==> config.mk <==
export PLATFORM = ihp-sg13g2
export DESIGN_NAME = vga_sync_gen
export DESIGN_NICKNAME = d
export VERILOG_FILES = /design/src/rtl/vga_sync_gen_pkg.sv /design/src/rtl/vga_sync_gen_pixel_div.sv /design/src/rtl/vga_sync_gen.sv
export SDC_FILE = /design/constraint.sdc
export NUM_CORES = 1
export LEC_CHECK = 0
export BUFFER_PORTS_ARGS = -buffer_cell sg13g2_buf_4
export CORE_UTILIZATION = 49
export DETAILED_ROUTE_END_ITERATION = 16
export GPL_TIMING_DRIVEN = 0
export PLACE_DENSITY = 0.84
export SETUP_SLACK_MARGIN = 0.4
export SKIP_CTS_REPAIR_TIMING = 1
export SYNTH_ARGS = -nofsm -noshare
export SYNTH_HDL_FRONTEND = slang
export SYNTH_HIERARCHICAL = 1
export SYNTH_SLANG_ARGS = --single-unit
export TNS_END_PERCENT = 1
==> constraint.sdc <==
create_clock -name clk -period 1.25 [get_ports clk]
set_clock_uncertainty 0.05 [all_clocks]
set_input_delay 0.25 -clock clk [delete_from_list [all_inputs] [get_ports clk]]
set_output_delay 0.25 -clock clk [all_outputs]
set_load 0.01 [all_outputs]
==> src/rtl/vga_sync_gen_pkg.sv <==
// Shared VGA timing constants, scan-position type and helpers for the sync generator
// and the sprite stages that bounds-check against H_DISPLAY/V_DISPLAY.
package vga_sync_gen_pkg;

  localparam int unsigned CNT_W       = 10;
  localparam int unsigned FRAME_CNT_W = 8;

  localparam int unsigned H_DISPLAY_DEF = 640;
  localparam int unsigned H_FRONT_DEF   = 16;
  localparam int unsigned H_RETRACE_DEF = 96;
  localparam int unsigned H_BACK_DEF    = 48;

  localparam int unsigned V_DISPLAY_DEF = 480;
  localparam int unsigned V_FRONT_DEF   = 10;
  localparam int unsigned V_RETRACE_DEF = 2;
  localparam int unsigned V_BACK_DEF    = 33;

  localparam int unsigned PIX_DIV_DEF = 2;

  // Total line or frame length from its display/front/retrace/back components.
  function automatic int unsigned scan_total(input int unsigned disp, input int unsigned front,
                                             input int unsigned retrace, input int unsigned back);
    return disp + front + retrace + back;
  endfunction

  localparam int unsigned H_TOTAL_DEF =
    scan_total(H_DISPLAY_DEF, H_FRONT_DEF, H_RETRACE_DEF, H_BACK_DEF);
  localparam int unsigned V_TOTAL_DEF =
    scan_total(V_DISPLAY_DEF, V_FRONT_DEF, V_RETRACE_DEF, V_BACK_DEF);

  typedef struct packed {
    logic [CNT_W-1:0] x;
    logic [CNT_W-1:0] y;
  } scan_pos_t;

endpackage

==> src/rtl/vga_sync_gen_pixel_div.sv <==
// Pixel-clock divider: mod-PIX_DIV counter whose terminal count is the one-clk pixel tick.
module vga_pixel_div #(
  parameter int unsigned PIX_DIV = 2
) (
  input  logic clk,
  input  logic reset,
  output logic o_p_tick
);

  localparam int unsigned DIV_W = (PIX_DIV > 1) ? $clog2(PIX_DIV) : 1;

  if (PIX_DIV == 1) begin : g_no_div
    // Every clock is a pixel clock, including while reset is held.
    assign o_p_tick = 1'b1;
  end else begin : g_div
    localparam logic [DIV_W-1:0] DIV_LAST = DIV_W'(PIX_DIV - 1);

    logic [DIV_W-1:0] r_div_cnt;

    // NOTE: state registers use non-blocking assignment so every flop samples pre-edge values.
    always_ff @(posedge clk or negedge reset) begin
      if (!reset) begin
        r_div_cnt <= '0;
      end else if (r_div_cnt == DIV_LAST) begin
        r_div_cnt <= '0;
      end else begin
        r_div_cnt <= r_div_cnt + DIV_W'(1);
      end
    end

    assign o_p_tick = (r_div_cnt == DIV_LAST);
  end

endmodule

==> src/rtl/vga_sync_gen.sv <==
// VGA scan timing: pixel tick, h/v scan counters, registered syncs, video_on and refr_tick.
// Build option VGA_FRAME_CNT_EN adds an 8-bit frame counter output (frame_cnt).
module vga_sync_gen
  import vga_sync_gen_pkg::*;
#(
  parameter int unsigned H_DISPLAY = H_DISPLAY_DEF,
  parameter int unsigned H_FRONT   = H_FRONT_DEF,
  parameter int unsigned H_RETRACE = H_RETRACE_DEF,
  parameter int unsigned H_BACK    = H_BACK_DEF,
  parameter int unsigned V_DISPLAY = V_DISPLAY_DEF,
  parameter int unsigned V_FRONT   = V_FRONT_DEF,
  parameter int unsigned V_RETRACE = V_RETRACE_DEF,
  parameter int unsigned V_BACK    = V_BACK_DEF,
  parameter int unsigned PIX_DIV   = PIX_DIV_DEF
) (
  input  logic             clk,
  input  logic             reset,
  output logic             hsync,
  output logic             vsync,
  output logic             video_on,
  output logic             p_tick,
  output logic [CNT_W-1:0] pix_x,
  output logic [CNT_W-1:0] pix_y,
  output logic             refr_tick
`ifdef VGA_FRAME_CNT_EN
  ,
  output logic [FRAME_CNT_W-1:0] frame_cnt
`endif
);

  localparam int unsigned H_TOTAL = scan_total(H_DISPLAY, H_FRONT, H_RETRACE, H_BACK);
  localparam int unsigned V_TOTAL = scan_total(V_DISPLAY, V_FRONT, V_RETRACE, V_BACK);

  localparam logic [CNT_W-1:0] H_LAST     = CNT_W'(H_TOTAL - 1);
  localparam logic [CNT_W-1:0] V_LAST     = CNT_W'(V_TOTAL - 1);
  localparam logic [CNT_W-1:0] H_VIS      = CNT_W'(H_DISPLAY);
  localparam logic [CNT_W-1:0] V_VIS      = CNT_W'(V_DISPLAY);
  localparam logic [CNT_W-1:0] HS_FIRST   = CNT_W'(H_DISPLAY + H_FRONT);
  localparam logic [CNT_W-1:0] HS_LAST    = CNT_W'(H_DISPLAY + H_FRONT + H_RETRACE - 1);
  localparam logic [CNT_W-1:0] VS_FIRST   = CNT_W'(V_DISPLAY + V_FRONT);
  localparam logic [CNT_W-1:0] VS_LAST    = CNT_W'(V_DISPLAY + V_FRONT + V_RETRACE - 1);
  localparam logic [CNT_W-1:0] REFR_LINE  = CNT_W'(V_DISPLAY + 1);

  logic      w_p_tick;
  logic      w_h_end;
  logic      w_v_end;
  logic      w_refr_tick;
  scan_pos_t w_pos_next;
  scan_pos_t r_pos;
  logic      r_hsync;
  logic      r_vsync;

  vga_pixel_div #(
    .PIX_DIV (PIX_DIV)
  ) u_pixel_div (
    .clk      (clk),
    .reset    (reset),
    .o_p_tick (w_p_tick)
  );

  assign w_h_end = (r_pos.x == H_LAST);
  assign w_v_end = (r_pos.y == V_LAST);

  // NOTE: every always_comb output gets a default first, so no path can infer a latch.
  always_comb begin
    w_pos_next = r_pos;
    if (w_p_tick) begin
      if (w_h_end) begin
        w_pos_next.x = '0;
        w_pos_next.y = w_v_end ? '0 : r_pos.y + CNT_W'(1);
      end else begin
        w_pos_next.x = r_pos.x + CNT_W'(1);
      end
    end
  end

  // Syncs decode the next position so they change on the same edge as pix_x/pix_y.
  always_ff @(posedge clk or negedge reset) begin
    if (!reset) begin
      r_pos   <= '0;
      r_hsync <= 1'b1;
      r_vsync <= 1'b1;
    end else begin
      r_pos   <= w_pos_next;
      r_hsync <= ~((w_pos_next.x >= HS_FIRST) && (w_pos_next.x <= HS_LAST));
      r_vsync <= ~((w_pos_next.y >= VS_FIRST) && (w_pos_next.y <= VS_LAST));
    end
  end

  assign w_refr_tick = w_p_tick && (r_pos.x == '0) && (r_pos.y == REFR_LINE);

  assign hsync     = r_hsync;
  assign vsync     = r_vsync;
  assign pix_x     = r_pos.x;
  assign pix_y     = r_pos.y;
  assign p_tick    = w_p_tick;
  assign refr_tick = w_refr_tick;
  assign video_on  = (r_pos.x < H_VIS) && (r_pos.y < V_VIS);

`ifdef VGA_FRAME_CNT_EN
  logic [FRAME_CNT_W-1:0] r_frame_cnt;

  always_ff @(posedge clk or negedge reset) begin
    if (!reset) begin
      r_frame_cnt <= '0;
    end else if (w_refr_tick) begin
      r_frame_cnt <= r_frame_cnt + FRAME_CNT_W'(1);
    end
  end

  assign frame_cnt = r_frame_cnt;
`endif

endmodule

==> ihp-sg13g2_excerpts/config.mk <==
# From ihp-sg13g2/config.mk (excerpt)
# A value set with ?= is a default, which the design's own settings replace.
export DONT_USE_CELLS += \
sg13g2_lgcp_1 \
sg13g2_sighold \
sg13g2_slgcp_1 \
sg13g2_dfrbp_2
export IO_PLACER_V ?= Metal2
export IO_PLACER_H ?= Metal3
export CORE_MARGIN ?= 17.5
export PLACE_DENSITY ?= 0.65
export MIN_ROUTING_LAYER    ?= Metal2
export MAX_ROUTING_LAYER    ?= Metal5
==> ihp-sg13g2_excerpts/tech.lef <==
# From ihp-sg13g2/lef/sg13g2_tech.lef (excerpt)
LAYER Metal1
  TYPE ROUTING ;
  DIRECTION HORIZONTAL ;
  PITCH 0.42 ;
  WIDTH 0.16 ;
END Metal1
LAYER Metal2
  TYPE ROUTING ;
  DIRECTION VERTICAL ;
  PITCH 0.48 ;
  WIDTH 0.20 ;
END Metal2
LAYER Metal3
  TYPE ROUTING ;
  DIRECTION HORIZONTAL ;
  PITCH 0.42 ;
  WIDTH 0.20 ;
END Metal3
LAYER Metal4
  TYPE ROUTING ;
  DIRECTION VERTICAL ;
  PITCH 0.48 ;
  WIDTH 0.20 ;
END Metal4
LAYER Metal5
  TYPE ROUTING ;
  DIRECTION HORIZONTAL ;
  PITCH 0.42 ;
  WIDTH 0.20 ;
END Metal5
# From ihp-sg13g2/lef/sg13g2_stdcell.lef (excerpt)
SITE CoreSite
  CLASS CORE ;
  SIZE 0.48 BY 3.78 ;
END CoreSite
==> ihp-sg13g2_excerpts/setRC.tcl <==
# From ihp-sg13g2/setRC.tcl (excerpt)
# Resistance in kohm and capacitance in pF, per um of wire. Final timing uses extracted values instead.
set_layer_rc -layer Metal2 -resistance 2.53519E-03 -capacitance 1.69121E-04
set_layer_rc -layer Metal3 -resistance 1.54329E-03 -capacitance 1.82832E-04
set_layer_rc -layer Metal4 -resistance 6.31424E-04 -capacitance 1.66454E-04
set_layer_rc -layer Metal5 -resistance 6.84051E-04 -capacitance 8.57431E-05
set_wire_rc -signal -resistance 2.07259E-03 -capacitance 1.73072E-04
set_wire_rc -clock -resistance 2.48603E-03 -capacitance 1.44812E-04
==> ihp-sg13g2_excerpts/cells.lib <==
/* An excerpt, not the whole library; the values are those that the flow read. Cells: for some kinds
   of gate, the type with the most total area after synthesis (run 1). It also covers part of the
   worst setup path after layout (run 1). Some of that path's arcs have their delay table, in full.
   The other tables are samples, cut to their first index points. Everything else is left out. */
/* ihp-sg13g2/lib/sg13g2_stdcell_typ_1p20V_25C.lib */
library (sg13g2_stdcell_typ_1p20V_25C) {
  delay_model : table_lookup;
  capacitive_load_unit (1,pf);
  leakage_power_unit : "1pW";
  time_unit : "1ns";
  voltage_unit : "1V";
  nom_temperature : 25;
  nom_voltage : 1.2;
  operating_conditions (sg13g2_stdcell_typ_1p20V_25C) {
    process : 1;
    temperature : 25;
    voltage : 1.2;
  }
  lu_table_template (TIMING_DELAY_7x7ds1) {
    variable_1 : input_net_transition;
    variable_2 : total_output_net_capacitance;
  }
  power_lut_template (passive_POWER_7x1ds1) {
    variable_1 : input_transition_time;
  }
  cell (sg13g2_buf_4) {
    area : 14.5152;
    pin (X) {
      direction : "output";
      function : "A";
      timing () {
        related_pin : "A";
        timing_sense : positive_unate;
        timing_type : combinational;
        cell_rise (TIMING_DELAY_7x7ds1) {
          index_1 ("0.0186, 0.0966, 0.174, 0.3294, 0.6408, 1.263, 2.5074");
          index_2 ("0.001, 0.0936, 0.156, 0.2592, 0.432, 0.72, 1.2");
          values ( \
            "0.0708627, 0.146472, 0.190494, 0.262318, 0.382614, 0.582578, 0.915767", \
            "0.112562, 0.189354, 0.233147, 0.305124, 0.425221, 0.625319, 0.958699", \
            "0.142069, 0.221334, 0.264958, 0.336668, 0.456993, 0.657009, 0.989728", \
            "0.186016, 0.270647, 0.313167, 0.384914, 0.504516, 0.704125, 1.03711", \
            "0.250398, 0.343617, 0.387176, 0.458528, 0.576566, 0.774763, 1.10751", \
            "0.343592, 0.452729, 0.497676, 0.567669, 0.685707, 0.882699, 1.21466", \
            "0.476174, 0.609273, 0.659483, 0.731131, 0.84833, 1.04444, 1.3752" \
          );
        }
      }
    }
    pin (A) {
      direction : "input";
      capacitance : 0.00370215;
    }
  }
  cell (sg13g2_dfrbpq_1) {
    area : 48.9888;
    cell_leakage_power : 510.516;
    pin (Q) {
      direction : "output";
      function : "IQ";
    }
    pin (CLK) {
      direction : "input";
      capacitance : 0.00276968;
      internal_power () {
        rise_power (passive_POWER_7x1ds1) {
          index_1 ("0.0186, 0.0966");
          values ( \
            "0.0110468, 0.0106605" \
          );
        }
      }
    }
    pin (D) {
      direction : "input";
      capacitance : 0.00141962;
    }
    pin (RESET_B) {
      direction : "input";
      capacitance : 0.00508666;
    }
    ff (IQ,IQN) {
      clear : "RESET_B'";
      clocked_on : "CLK";
      next_state : "D";
    }
  }
  cell (sg13g2_nand2_1) {
    area : 7.2576;
    cell_leakage_power : 81.2456;
    pin (Y) {
      direction : "output";
      function : "!(A*B)";
    }
    pin (A) {
      direction : "input";
      capacitance : 0.00288593;
    }
    pin (B) {
      direction : "input";
      capacitance : 0.00297812;
    }
  }
  cell (sg13g2_nand3_1) {
    area : 9.072;
    pin (Y) {
      direction : "output";
      function : "!(A*B*C)";
      timing () {
        related_pin : "A";
        timing_sense : negative_unate;
        timing_type : combinational;
        cell_fall (TIMING_DELAY_7x7ds1) {
          index_1 ("0.0186, 0.0966, 0.174, 0.3294, 0.6408, 1.263, 2.5074");
          index_2 ("0.001, 0.0234, 0.039, 0.0648, 0.108, 0.18, 0.3");
          values ( \
            "0.0439296, 0.180243, 0.273306, 0.426913, 0.684112, 1.11264, 1.82685", \
            "0.0694206, 0.217081, 0.310674, 0.464647, 0.722055, 1.15111, 1.86538", \
            "0.0856332, 0.252329, 0.347774, 0.502035, 0.759518, 1.18809, 1.90242", \
            "0.108146, 0.311207, 0.416124, 0.575859, 0.834069, 1.2623, 1.97746", \
            "0.140848, 0.401689, 0.527262, 0.708536, 0.98259, 1.41476, 2.12781", \
            "0.187646, 0.531913, 0.692326, 0.915855, 1.23504, 1.70455, 2.43509", \
            "0.254861, 0.712685, 0.926169, 1.21319, 1.61689, 2.17871, 2.99382" \
          );
        }
      }
    }
    pin (A) {
      direction : "input";
      capacitance : 0.00287977;
    }
    pin (B) {
      direction : "input";
      capacitance : 0.00300949;
    }
    pin (C) {
      direction : "input";
      capacitance : 0.00297917;
    }
  }
  cell (sg13g2_nor2_1) {
    area : 7.2576;
    pin (Y) {
      direction : "output";
      function : "!(A+B)";
      timing () {
        related_pin : "A";
        timing_sense : negative_unate;
        timing_type : combinational;
        cell_rise (TIMING_DELAY_7x7ds1) {
          index_1 ("0.0186, 0.0966, 0.174, 0.3294, 0.6408, 1.263, 2.5074");
          index_2 ("0.001, 0.0234, 0.039, 0.0648, 0.108, 0.18, 0.3");
          values ( \
            "0.0419479, 0.172917, 0.262696, 0.410879, 0.65908, 1.07259, 1.76256", \
            "0.0656106, 0.20404, 0.294121, 0.442904, 0.691418, 1.10509, 1.79543", \
            "0.078468, 0.231196, 0.322426, 0.471306, 0.720053, 1.13415, 1.82326", \
            "0.0942048, 0.278964, 0.376611, 0.528871, 0.778382, 1.19248, 1.88214", \
            "0.113173, 0.354733, 0.468592, 0.635964, 0.89528, 1.31255, 2.0027", \
            "0.138483, 0.462657, 0.607311, 0.806095, 1.09842, 1.54006, 2.23976", \
            "0.171975, 0.607649, 0.801928, 1.06065, 1.41535, 1.92632, 2.68189" \
          );
        }
      }
    }
    pin (A) {
      direction : "input";
      capacitance : 0.00304068;
    }
    pin (B) {
      direction : "input";
      capacitance : 0.00291906;
    }
  }
  cell (sg13g2_nor4_1) {
    area : 10.8864;
    cell_leakage_power : 99.7618;
    pin (Y) {
      direction : "output";
      function : "!(A+B+C+D)";
    }
    pin (A) {
      direction : "input";
      capacitance : 0.00298675;
    }
    pin (B) {
      direction : "input";
      capacitance : 0.003003;
    }
    pin (C) {
      direction : "input";
      capacitance : 0.00297233;
    }
    pin (D) {
      direction : "input";
      capacitance : 0.00283259;
    }
  }
  cell (sg13g2_o21ai_1) {
    area : 9.072;
    cell_leakage_power : 126.64;
    pin (Y) {
      direction : "output";
      function : "!((A1+A2)*B1)";
    }
    pin (A1) {
      direction : "input";
      capacitance : 0.00337155;
    }
    pin (A2) {
      direction : "input";
      capacitance : 0.0033406;
    }
    pin (B1) {
      direction : "input";
      capacitance : 0.00320963;
    }
  }
  cell (sg13g2_xnor2_1) {
    area : 14.5152;
    cell_leakage_power : 194.767;
    pin (Y) {
      direction : "output";
      function : "!(A^B)";
    }
    pin (A) {
      direction : "input";
      capacitance : 0.00562179;
    }
    pin (B) {
      direction : "input";
      capacitance : 0.00508831;
    }
  }
}
# == Cells and area after synthesis (run 1), for the excerpt's cell types ==
# synth_cells_by_type
cell_type,n,total_area_um2
dfrbpq_1,23,1126.7
xnor2_1,7,101.6
nor4_1,7,76.2
nand2_1,10,72.6
o21ai_1,8,72.6
nor2_1,8,58.1
nand3_1,4,36.3
buf_4,1,14.5
other types (19),57,606.0
total,125,2164.5

# == Cell delays on the worst setup path of the routed design (run 1) ==
# Extracted parasitics: loads include the wires, and delays are computed at the effective capacitance, not at the whole load.
# layout_launch
path_type,register to output
launch_clock_arrival_ns,0.1972
# layout_path_arcs
cell_type,pins,edges,wire_delay_in_ns,in_slew_ns,fanout,load_pF,cell_delay_ns
dfrbpq_2,CLK to Q,rise to fall,0.0000,0.0647,8,0.0456,0.2495
or3_1,A to X,fall to fall,0.0003,0.0825,2,0.0107,0.1875
nor4_2,C to Y,fall to rise,0.0001,0.0560,1,0.0047,0.1250
nand3_1,A to Y,rise to fall,0.0000,0.1035,1,0.0064,0.1068
nor2_1,A to Y,fall to rise,0.0001,0.0862,1,0.0045,0.0837
buf_4,A to X,rise to rise,0.0000,0.0643,1,0.0129,0.1051
# layout_path_end
t_arrival_ns,1.0555
required_time_ns,0.9500
setup_slack_ns,-0.1055

==> results.cfg, run 1 <==
[outcome]
outcome = finished, violations left
violations = setup timing

[sta]
period_share_pct = 108
slew_headroom_pct = 87.8
worst_slack_ps = -106
rsz0062_at_grt = true
timing.final.crit_period_ps = 1360
maxSlewViolCount = 0
setup_viol = 8
setup-tns-final_ps = -278
tightest_slew_ps = 306
timing.fmax_mhz = 738
drv_fanout = 0
hold_violations = 0

[worst_setup_path]
worstPathArrival_ps = 1060
rrSetupSlack_ps = -60
crit_required_ps = 950
crit_buf_inv = 1
critical-path-top-delay-family = simple AND/OR/NAND/NOR gates
cp_cell_sequence = or3_1 -> nor4_2 -> nand3_1 -> nor2_1 -> buf_4
slowest_delay_ps = 250
r2r_start = pix_x[6]$_DFF_PN0_
worstRegToRegCells = 5
worstSetupPathType = flop to output pin
end_kind = output pin
reg2reg_to = vsync$_DFF_PN1_
crit_fanout = 8
worstSetupStartpointType = flop
cp_slowest_cell = dfrbpq_2

[drt]
drt-initial-drc-count = 106
drtPass1Iterations = 5
vias_per_cell = 6.24
drcViolationCount = 0
wl_um = 4570
vias = 1124
antenna_left = 0
wire_per_inst_um = 25.4

[hold_path]
hp-start = u_pixel_div/o_p_tick$_DFF_PN0_
worstHoldPathType = flop to flop
whs_path_depth = 1
worstHoldEndpoint = u_pixel_div/o_p_tick$_DFF_PN0_

[global_route]
overflow = 0
grt_max_degree = 9
grt_pass1_vias = 1019
antenna_found_initial = 0
grtUsageTotal_pct = 5.91
grt_pass1_wl_um = 6750

[pwr]
power_frac_seq_pct = 78.2
p_int_mw = 1.08
total_power_mw = 1.25
switchingPower_mw = 0.168
ir_drop_v = 0.00443
power_density_nw_per_um2 = 416
share_comb_of_total_power_pct = 1.1
clock_power_share_pct = 20.7
p_leak_nw = 102
swShare_pct = 13.5

[place]
io_buffers = 26
place_congestion = 0.510
placed_cells = 159
hpwl_um = 3260
post-place-ws_ps = -218

[floorplan]
n_tap_cell = 0
start_util_pct = 51.2
dieArea_um2 = 10300
core_um2 = 4230
die_x_um = 101
row_count = 17
die_h_um = 101
num_io_pins = 27

[final_layout]
area_delta_synth_final_pct = 38.7
drive_gt1_share_pct = 38.3
fin_nets = 181
fin_cells = 180
diodes = 0

[yosys]
synth_cell_type_count = 27
synth-main-ff-cell = dfrbpq_1
synth_top_area_cell = dfrbpq_1
synthCells = 125
ys_warn_count = 4
yosys-top-cells-area = dfrbpq_1 52%, xnor2_1 4.7%, nor4_1 3.5%
yosysMostFrequentCell = dfrbpq_1
synth_nets = 127
ys_seq_elements = 23
yosysTopAreaCellShare_pct = 52.1
synth.avg_cell_area_um2 = 17.3
synth-seq-area-share_pct = 52.1
netlist_area_um2 = 2160
synth_common_cells = 23 x dfrbpq_1, 12 x inv_1, 10 x nand2_1, 8 x nor2_1, 8 x o21ai_1

[cts]
clock_sinks = 23
clkTransAtPathRegs_ps = 70
root_buffer = buf_2
insertion_delay_ps = 200
ctsHtreeMaxLevel = 2
cts_buffers = 5
cts_buffer_depth = 2
tritoncts = done

[run]
cap_violations = 0
## cell families (layout without fill, tap and decap cells)
kind of cell / after synthesis / after routing / share of synthesized area [%]
flip-flops: 23 / 23 / 52.1
AO/OA/AOI/OAI: 16 / 16 / 7.79
XOR/XNOR: 12 / 12 / 8.05
multiplexers: 1 / 1 / 0.838
AND/OR/NAND/NOR: 59 / 59 / 27.2
buffers and inverters: 14 / 69 / 4.02
## per-layer routing
layer,part of all wire (%),routed length [um],track usage [%],vias to the layer above
Metal5,0,0,0,-
Metal3,43,1960,8.57,32
Metal1,-,-,-,568
Metal2,55,2500,16.1,524
Metal4,2.3,107,0,0
## worst max path at each step
| stage | from | endpoint | cells past startpoint |
|---|---|---|---|
| 3_3_place_gp | pix_x[4]$_DFF_PN0_ | vsync$_DFF_PN1_ | 4 |
| 4_1_cts | pix_x[5]$_DFF_PN0_ | refr_tick | 6 |
| 6_report | pix_x[6]$_DFF_PN0_ | refr_tick | 5 |
| 3_5_place_dp | pix_x[4]$_DFF_PN0_ | vsync$_DFF_PN1_ | 6 |
| 2_1_floorplan | pix_x[4]$_DFF_PN0_ | vsync$_DFF_PN1_ | 4 |
| 5_1_grt | pix_y[0]$_DFF_PN0_ | refr_tick | 5 |
## layout make-up
class                           count  area, um2
Fill cell                         186       1220
Sequential cell                    23       1160
Multi-Input combinational cell     88       1010
Timing Repair Buffer               47        668
Inverter                           13       76.2
Clock buffer                        7       59.9
Buffer                              1       23.6
Clock inverter                      1       5.44
## power groups by stage
stage                     clock network [mW]  registers [mW]  logic (mW)
after floorplan                            0           0.994   0.0000122
after detailed placement                   0           0.993      0.0142
final                                  0.258           0.977      0.0139
after global routing                   0.292           0.974      0.0151
after global placement                     0           0.993      0.0106
after CTS                              0.265           0.973      0.0142
## cell usage in the layout (no fill, tap or decap), types with 4 or more instances in the layout
cell type | synthesis | final
xor2_1 | 5 | 5
buf_2 | 0 | 7
dfrbpq_2 | 0 | 18
xnor2_1 | 7 | 7
buf_1 | 0 | 18
inv_1 | 12 | 11
nor2_1 | 8 | 7
nand4_1 | 6 | 6
or3_1 | 4 | 4
o21ai_1 | 8 | 8
nand3_1 | 4 | 4
buf_8 | 0 | 10
nor4_1 | 7 | 4
nor4_2 | 1 | 4
nand2_1 | 10 | 8
dfrbpq_1 | 23 | 5
buf_4 | 1 | 19
## state kept, by name, summed over array words and instances, names as in the netlist
register and count:
u_pixel_div/o_p_tick 1, pix_y 10, hsync 1, vsync 1
pix_x 10
## per-stage QoR
step / hold WS (ps) / cell area (um2) / utilization, %
final: 258 / 3000 / 71.1
after global placement: 240 / 2590 / 61.2
after detailed placement: 251 / 2650 / 62.6
after CTS: 270 / 2710 / 64.1
after floorplan: 242 / 2210 / -
after global routing: 273 / 3000 / 71.1
No activity file was read; power rests on OpenSTA's default activity.
==> run 2: changes to the inputs <==
--- a/config.mk
+++ b/config.mk
@@ -6,10 +6,12 @@
 export NUM_CORES = 1
 export LEC_CHECK = 0
 export BUFFER_PORTS_ARGS = -buffer_cell sg13g2_buf_4
-export CORE_UTILIZATION = 49
+export CELL_PAD_IN_SITES_DETAIL_PLACEMENT = 0
+export CELL_PAD_IN_SITES_GLOBAL_PLACEMENT = 1
+export CORE_UTILIZATION = 39
 export DETAILED_ROUTE_END_ITERATION = 16
 export GPL_TIMING_DRIVEN = 0
-export PLACE_DENSITY = 0.84
+export PLACE_DENSITY = 0.83
 export SETUP_SLACK_MARGIN = 0.4
 export SKIP_CTS_REPAIR_TIMING = 1
 export SYNTH_ARGS = -nofsm -noshare
==> results.cfg, run 2 (synthesized netlist as in run 1, its figures left out) <==
[outcome]
outcome = finished, violations left
violations = setup timing

[drt]
antenna_left = 0
drt-initial-drc-count = 56
wire_per_inst_um = 25.6
wl_metal4_um = 121
dr_wl_metal3_um = 2080
drtPass1Iterations = 4
drcViolationCount = 0
vias = 1126
wl_um = 4690
wirelength_metal2_um = 2490
vias_per_cell = 6.15

[floorplan]
row_count = 19
dieArea_um2 = 12000
n_tap_cell = 0
start_util_pct = 40.8
die_x_um = 110
die_h_um = 110
core_um2 = 5310
num_io_pins = 27

[worst_setup_path]
end_kind = output pin
crit_required_ps = 950
crit_fanout = 8
reg2reg_to = pix_y[7]$_DFF_PN0_
slowest_delay_ps = 190
rrSetupSlack_ps = -70
cp_slowest_cell = dfrbpq_1
endpoint = refr_tick
crit_buf_inv = 2
worstSetupStartpointType = flop
cp_cell_sequence = buf_4 -> or3_1 -> nor4_2 -> nand3_1 -> nor2_2 -> buf_4
worstRegToRegCells = 7
critical-path-top-delay-family = simple AND/OR/NAND/NOR gates
worstPathArrival_ps = 1040
crit_top_cell = buf_4
startpoint = pix_x[5]$_DFF_PN0_
r2r_start = pix_x[3]$_DFF_PN0_
worstSetupPathType = flop to output pin
critical_path_depth = 6

[cts]
cts_buffer_depth = 2
clock_sinks = 23
ctsHtreeMaxLevel = 2
clkTransAtPathRegs_ps = 50
cts_buffers = 5
root_buffer = buf_4
insertion_delay_ps = 200
tritoncts = done

[global_route]
grt_pass1_vias = 1039
antenna_found_initial = 0
grt_max_degree = 9
overflow = 0
grt_pass1_wl_um = 6780
grtUsageTotal_pct = 5.19

[sta]
timing.hold.ws_ps = 255
slew_headroom_pct = 88.8
period_share_pct = 107
hold_violations = 0
timing.final.crit_period_ps = 1340
setup-tns-final_ps = -298
timing.fmax_mhz = 748
worst_slack_ps = -87.0
rsz0062_at_grt = true
tightest_slew_ps = 280
setup_viol = 7
maxSlewViolCount = 0
drv_fanout = 0

[hold_path]
whs_path_depth = 1
worstHoldPathType = flop to flop

[final_layout]
seqCellArea_um2 = 1160
multi_input_area_um2 = 1030
fin_nets = 185
mostFrequentLayoutCells = 28 x buf_4, 18 x buf_1, 16 x dfrbpq_2, 13 x inv_1, 9 x nand2_1
fin_util_pct = 57.3
nFillCells = 282
final_common_cell = buf_4
drive_gt1_share_pct = 38.3
diodes = 0
area_delta_synth_final_pct = 40.7

[pwr]
ir_drop_v = 0.00306
total_power_mw = 1.32
p_leak_nw = 164
power_density_nw_per_um2 = 435

[place]
io_buffers = 26
place_congestion = 0.486
hpwl_um = 3140

[run]
cap_violations = 0
## run 2: cell count changes in the layout (fill, tap and decap cells not counted), moves of 3 or more
| cell | before | now |
|---|---|---|
| buf_2 | 7 | 4 |
| buf_8 | 10 | 7 |
| nor2_2 | 1 | 4 |
| buf_4 | 19 | 28 |
| nor2_1 | 7 | 4 |
## run 2: through the flow
step	std cells	cell area, um2	setup WS (ps)
2_1_floorplan	125	2210	82.1
3_3_place_gp	151	2590	-84.0
3_5_place_dp	159	2650	-236
4_1_cts	166	2730	-243
5_1_grt	183	3040	-149
6_report	183	3040	-87.0
## run 2: routing by layer
layer,vias to the layer above,share of wire [%],track usage (%)
Metal5,-,0,0
Metal3,24,44,8.35
Metal1,577,-,-
Metal4,0,2.6,0
Metal2,525,53,13.0
## run 2: cell type report
class	instances	share of cell area, %
flip-flops and latches	23	38.0
inverters	13	2.38
multi-input cells	88	33.7
clock buffers	6	2.62
plain buffers	1	0.775
repair buffers	51	22.3
clock inverters	1	0.179
## run 2: worst min path at each step
| stage | from | endpoint |
|---|---|---|
| finish | pix_x[4]$_DFF_PN0_ | pix_x[4]$_DFF_PN0_ |
| global route | pix_x[2]$_DFF_PN0_ | pix_x[2]$_DFF_PN0_ |
| CTS | pix_x[3]$_DFF_PN0_ | pix_x[3]$_DFF_PN0_ |
| detailed placement | pix_x[3]$_DFF_PN0_ | pix_x[3]$_DFF_PN0_ |
| global placement | pix_x[3]$_DFF_PN0_ | pix_x[3]$_DFF_PN0_ |
| floorplan | pix_x[3]$_DFF_PN0_ | pix_x[3]$_DFF_PN0_ |
## run 2: report_power, final
| group | switching (mW) | internal (mW) | total, mW |
|---|---|---|---|
| logic | 0.0106 | 0.00333 | 0.0140 |
| clock network | 0.168 | 0.159 | 0.328 |
| registers | 0 | 0.983 | 0.983 |
| total | 0.179 | 1.15 | 1.32 |
==> run 3: changes to the inputs <==
==> constraint.sdc (replaced) <==
create_clock -name clk -period 1.25 [get_ports clk]
set_clock_uncertainty 0.05 [all_clocks]
set_input_delay 0.25 -clock clk [delete_from_list [all_inputs] [get_ports clk]]
set_output_delay 0.25 -clock clk [all_outputs]
set_load 0.02 [all_outputs]
==> results.cfg, run 3 (synthesized netlist as in run 1, its figures left out) <==
[worst_setup_path]
crit_fanout = 5
rrSetupSlack_ps = -110
crit_required_ps = 950
worstSetupPathType = flop to output pin
end_kind = output pin
worstRegToRegCells = 5
worstPathArrival_ps = 1080
worstSetupStartpointType = flop

[final_layout]
fin_nets = 177
area_delta_synth_final_pct = 37.4
finalInstanceArea_um2 = 2970
fin_util_pct = 56.0
diodes = 0
final_common_cell = buf_4
drive_gt1_share_pct = 37.5
mostFrequentLayoutCells = 25 x buf_4, 15 x dfrbpq_2, 13 x inv_1, 13 x buf_1

[pwr]
power_frac_seq_pct = 74.3
ir_drop_v = 0.00342
share_comb_of_total_power_pct = 1.0
p_int_mw = 1.15
switchingPower_mw = 0.169
p_leak_nw = 164
power_density_nw_per_um2 = 445
clock_power_share_pct = 24.7
total_power_mw = 1.32
swShare_pct = 12.8

[sta]
maxSlewViolCount = 0
setup_viol = 4
slew_headroom_pct = 88.1
hold_violations = 0
worst_slack_ps = -130
timing.fmax_mhz = 725
drv_fanout = 0
tightest_slew_ps = 298
timing.final.crit_period_ps = 1380
rsz0062_at_grt = true
period_share_pct = 110

[drt]
vias = 1057
antenna_left = 0
wl_um = 4320
drt-initial-drc-count = 33
vias_per_cell = 6.01
drtPass1Iterations = 4
drcViolationCount = 0
wire_per_inst_um = 24.5

[cts]
root_buffer = buf_4
cts_buffers = 5
ctsHtreeMaxLevel = 2
tritoncts = done
clkTransAtPathRegs_ps = 50
insertion_delay_ps = 200
clock_sinks = 23
cts_buffer_depth = 2

[outcome]
violations = setup timing
outcome = finished, violations left

[hold_path]
whs_path_depth = 1
worstHoldPathType = flop to flop

[place]
io_buffers = 26
place_congestion = 0.487
hpwl_um = 3090
placed_cell_area_um2 = 2650

[floorplan]
row_count = 19
dieArea_um2 = 12000
n_tap_cell = 0
start_util_pct = 40.8
core_um2 = 5310
die_x_um = 110
die_h_um = 110
num_io_pins = 27

[global_route]
grtUsageTotal_pct = 4.92
antenna_found_initial = 0
overflow = 0
grt_max_degree = 9
grt_pass1_wl_um = 6620
grt_pass1_vias = 1010

[run]
cap_violations = 0
-- run 3: changes by cell type in the layout (fill, tap and decap cells not counted), moves of 2 or more --
cell    before  now
nor2_1       4    6
buf_1       18   13
nor2_2       4    2
buf_4       28   25
-- run 3: power by group through the flow --
stage	registers, mW	logic, mW	clock network, mW
global placement	0.993	0.0110	0
detailed placement	0.993	0.0143	0
finish	0.983	0.0138	0.327
global route	0.981	0.0157	0.370
floorplan	0.994	0.0000122	0
CTS	0.980	0.0144	0.339
-- run 3: final cells by class --
cell class	count	area, um2
clock inverter	1	5.44
multi-input combinational	88	1010
clock buffer	7	87.1
fill	301	2340
timing repair buffer	43	617
buffer	1	23.6
sequential	23	1150
inverter	13	72.6
-- run 3: path summary, 6_finish.rpt --
| path | startpoint | to |
|---|---|---|
| max | pix_y[5]$_DFF_PN0_ | refr_tick |
| min reg2reg | pix_y[6]$_DFF_PN0_ | pix_y[6]$_DFF_PN0_ |
| max in group asynchronous | reset | pix_y[3]$_DFF_PN0_ |
| min | pix_y[6]$_DFF_PN0_ | pix_y[6]$_DFF_PN0_ |
| max reg2reg | pix_x[1]$_DFF_PN0_ | vsync$_DFF_PN1_ |
| min in group asynchronous | reset | pix_y[6]$_DFF_PN0_ |
-- run 3: metrics by stage --
stage	TNS (ps)	std cells	hold WS, ps	setup slack (ps)
2_1_floorplan	0	125	261	40.0
3_3_place_gp	-224	151	240	-100
3_5_place_dp	-1470	159	252	-230
4_1_cts	-1840	167	264	-244
5_1_grt	-732	176	270	-171
6_report	-289	176	250	-130
-- run 3: per-layer routing --
metal	GRT usage [%]	wire [um]	up-vias
Metal1	-	-	562
Metal2	12.3	2270	474
Metal3	7.93	1960	21
Metal4	0	86	0
Metal5	0	0	-
-- run 3: worst max-delay path, cell delays in order, from the launching register on --
cell and delay (ps):
dfrbpq_2 220, nand4_1 130, buf_2 120, or4_1 240
nor2_2 90, buf_8 90
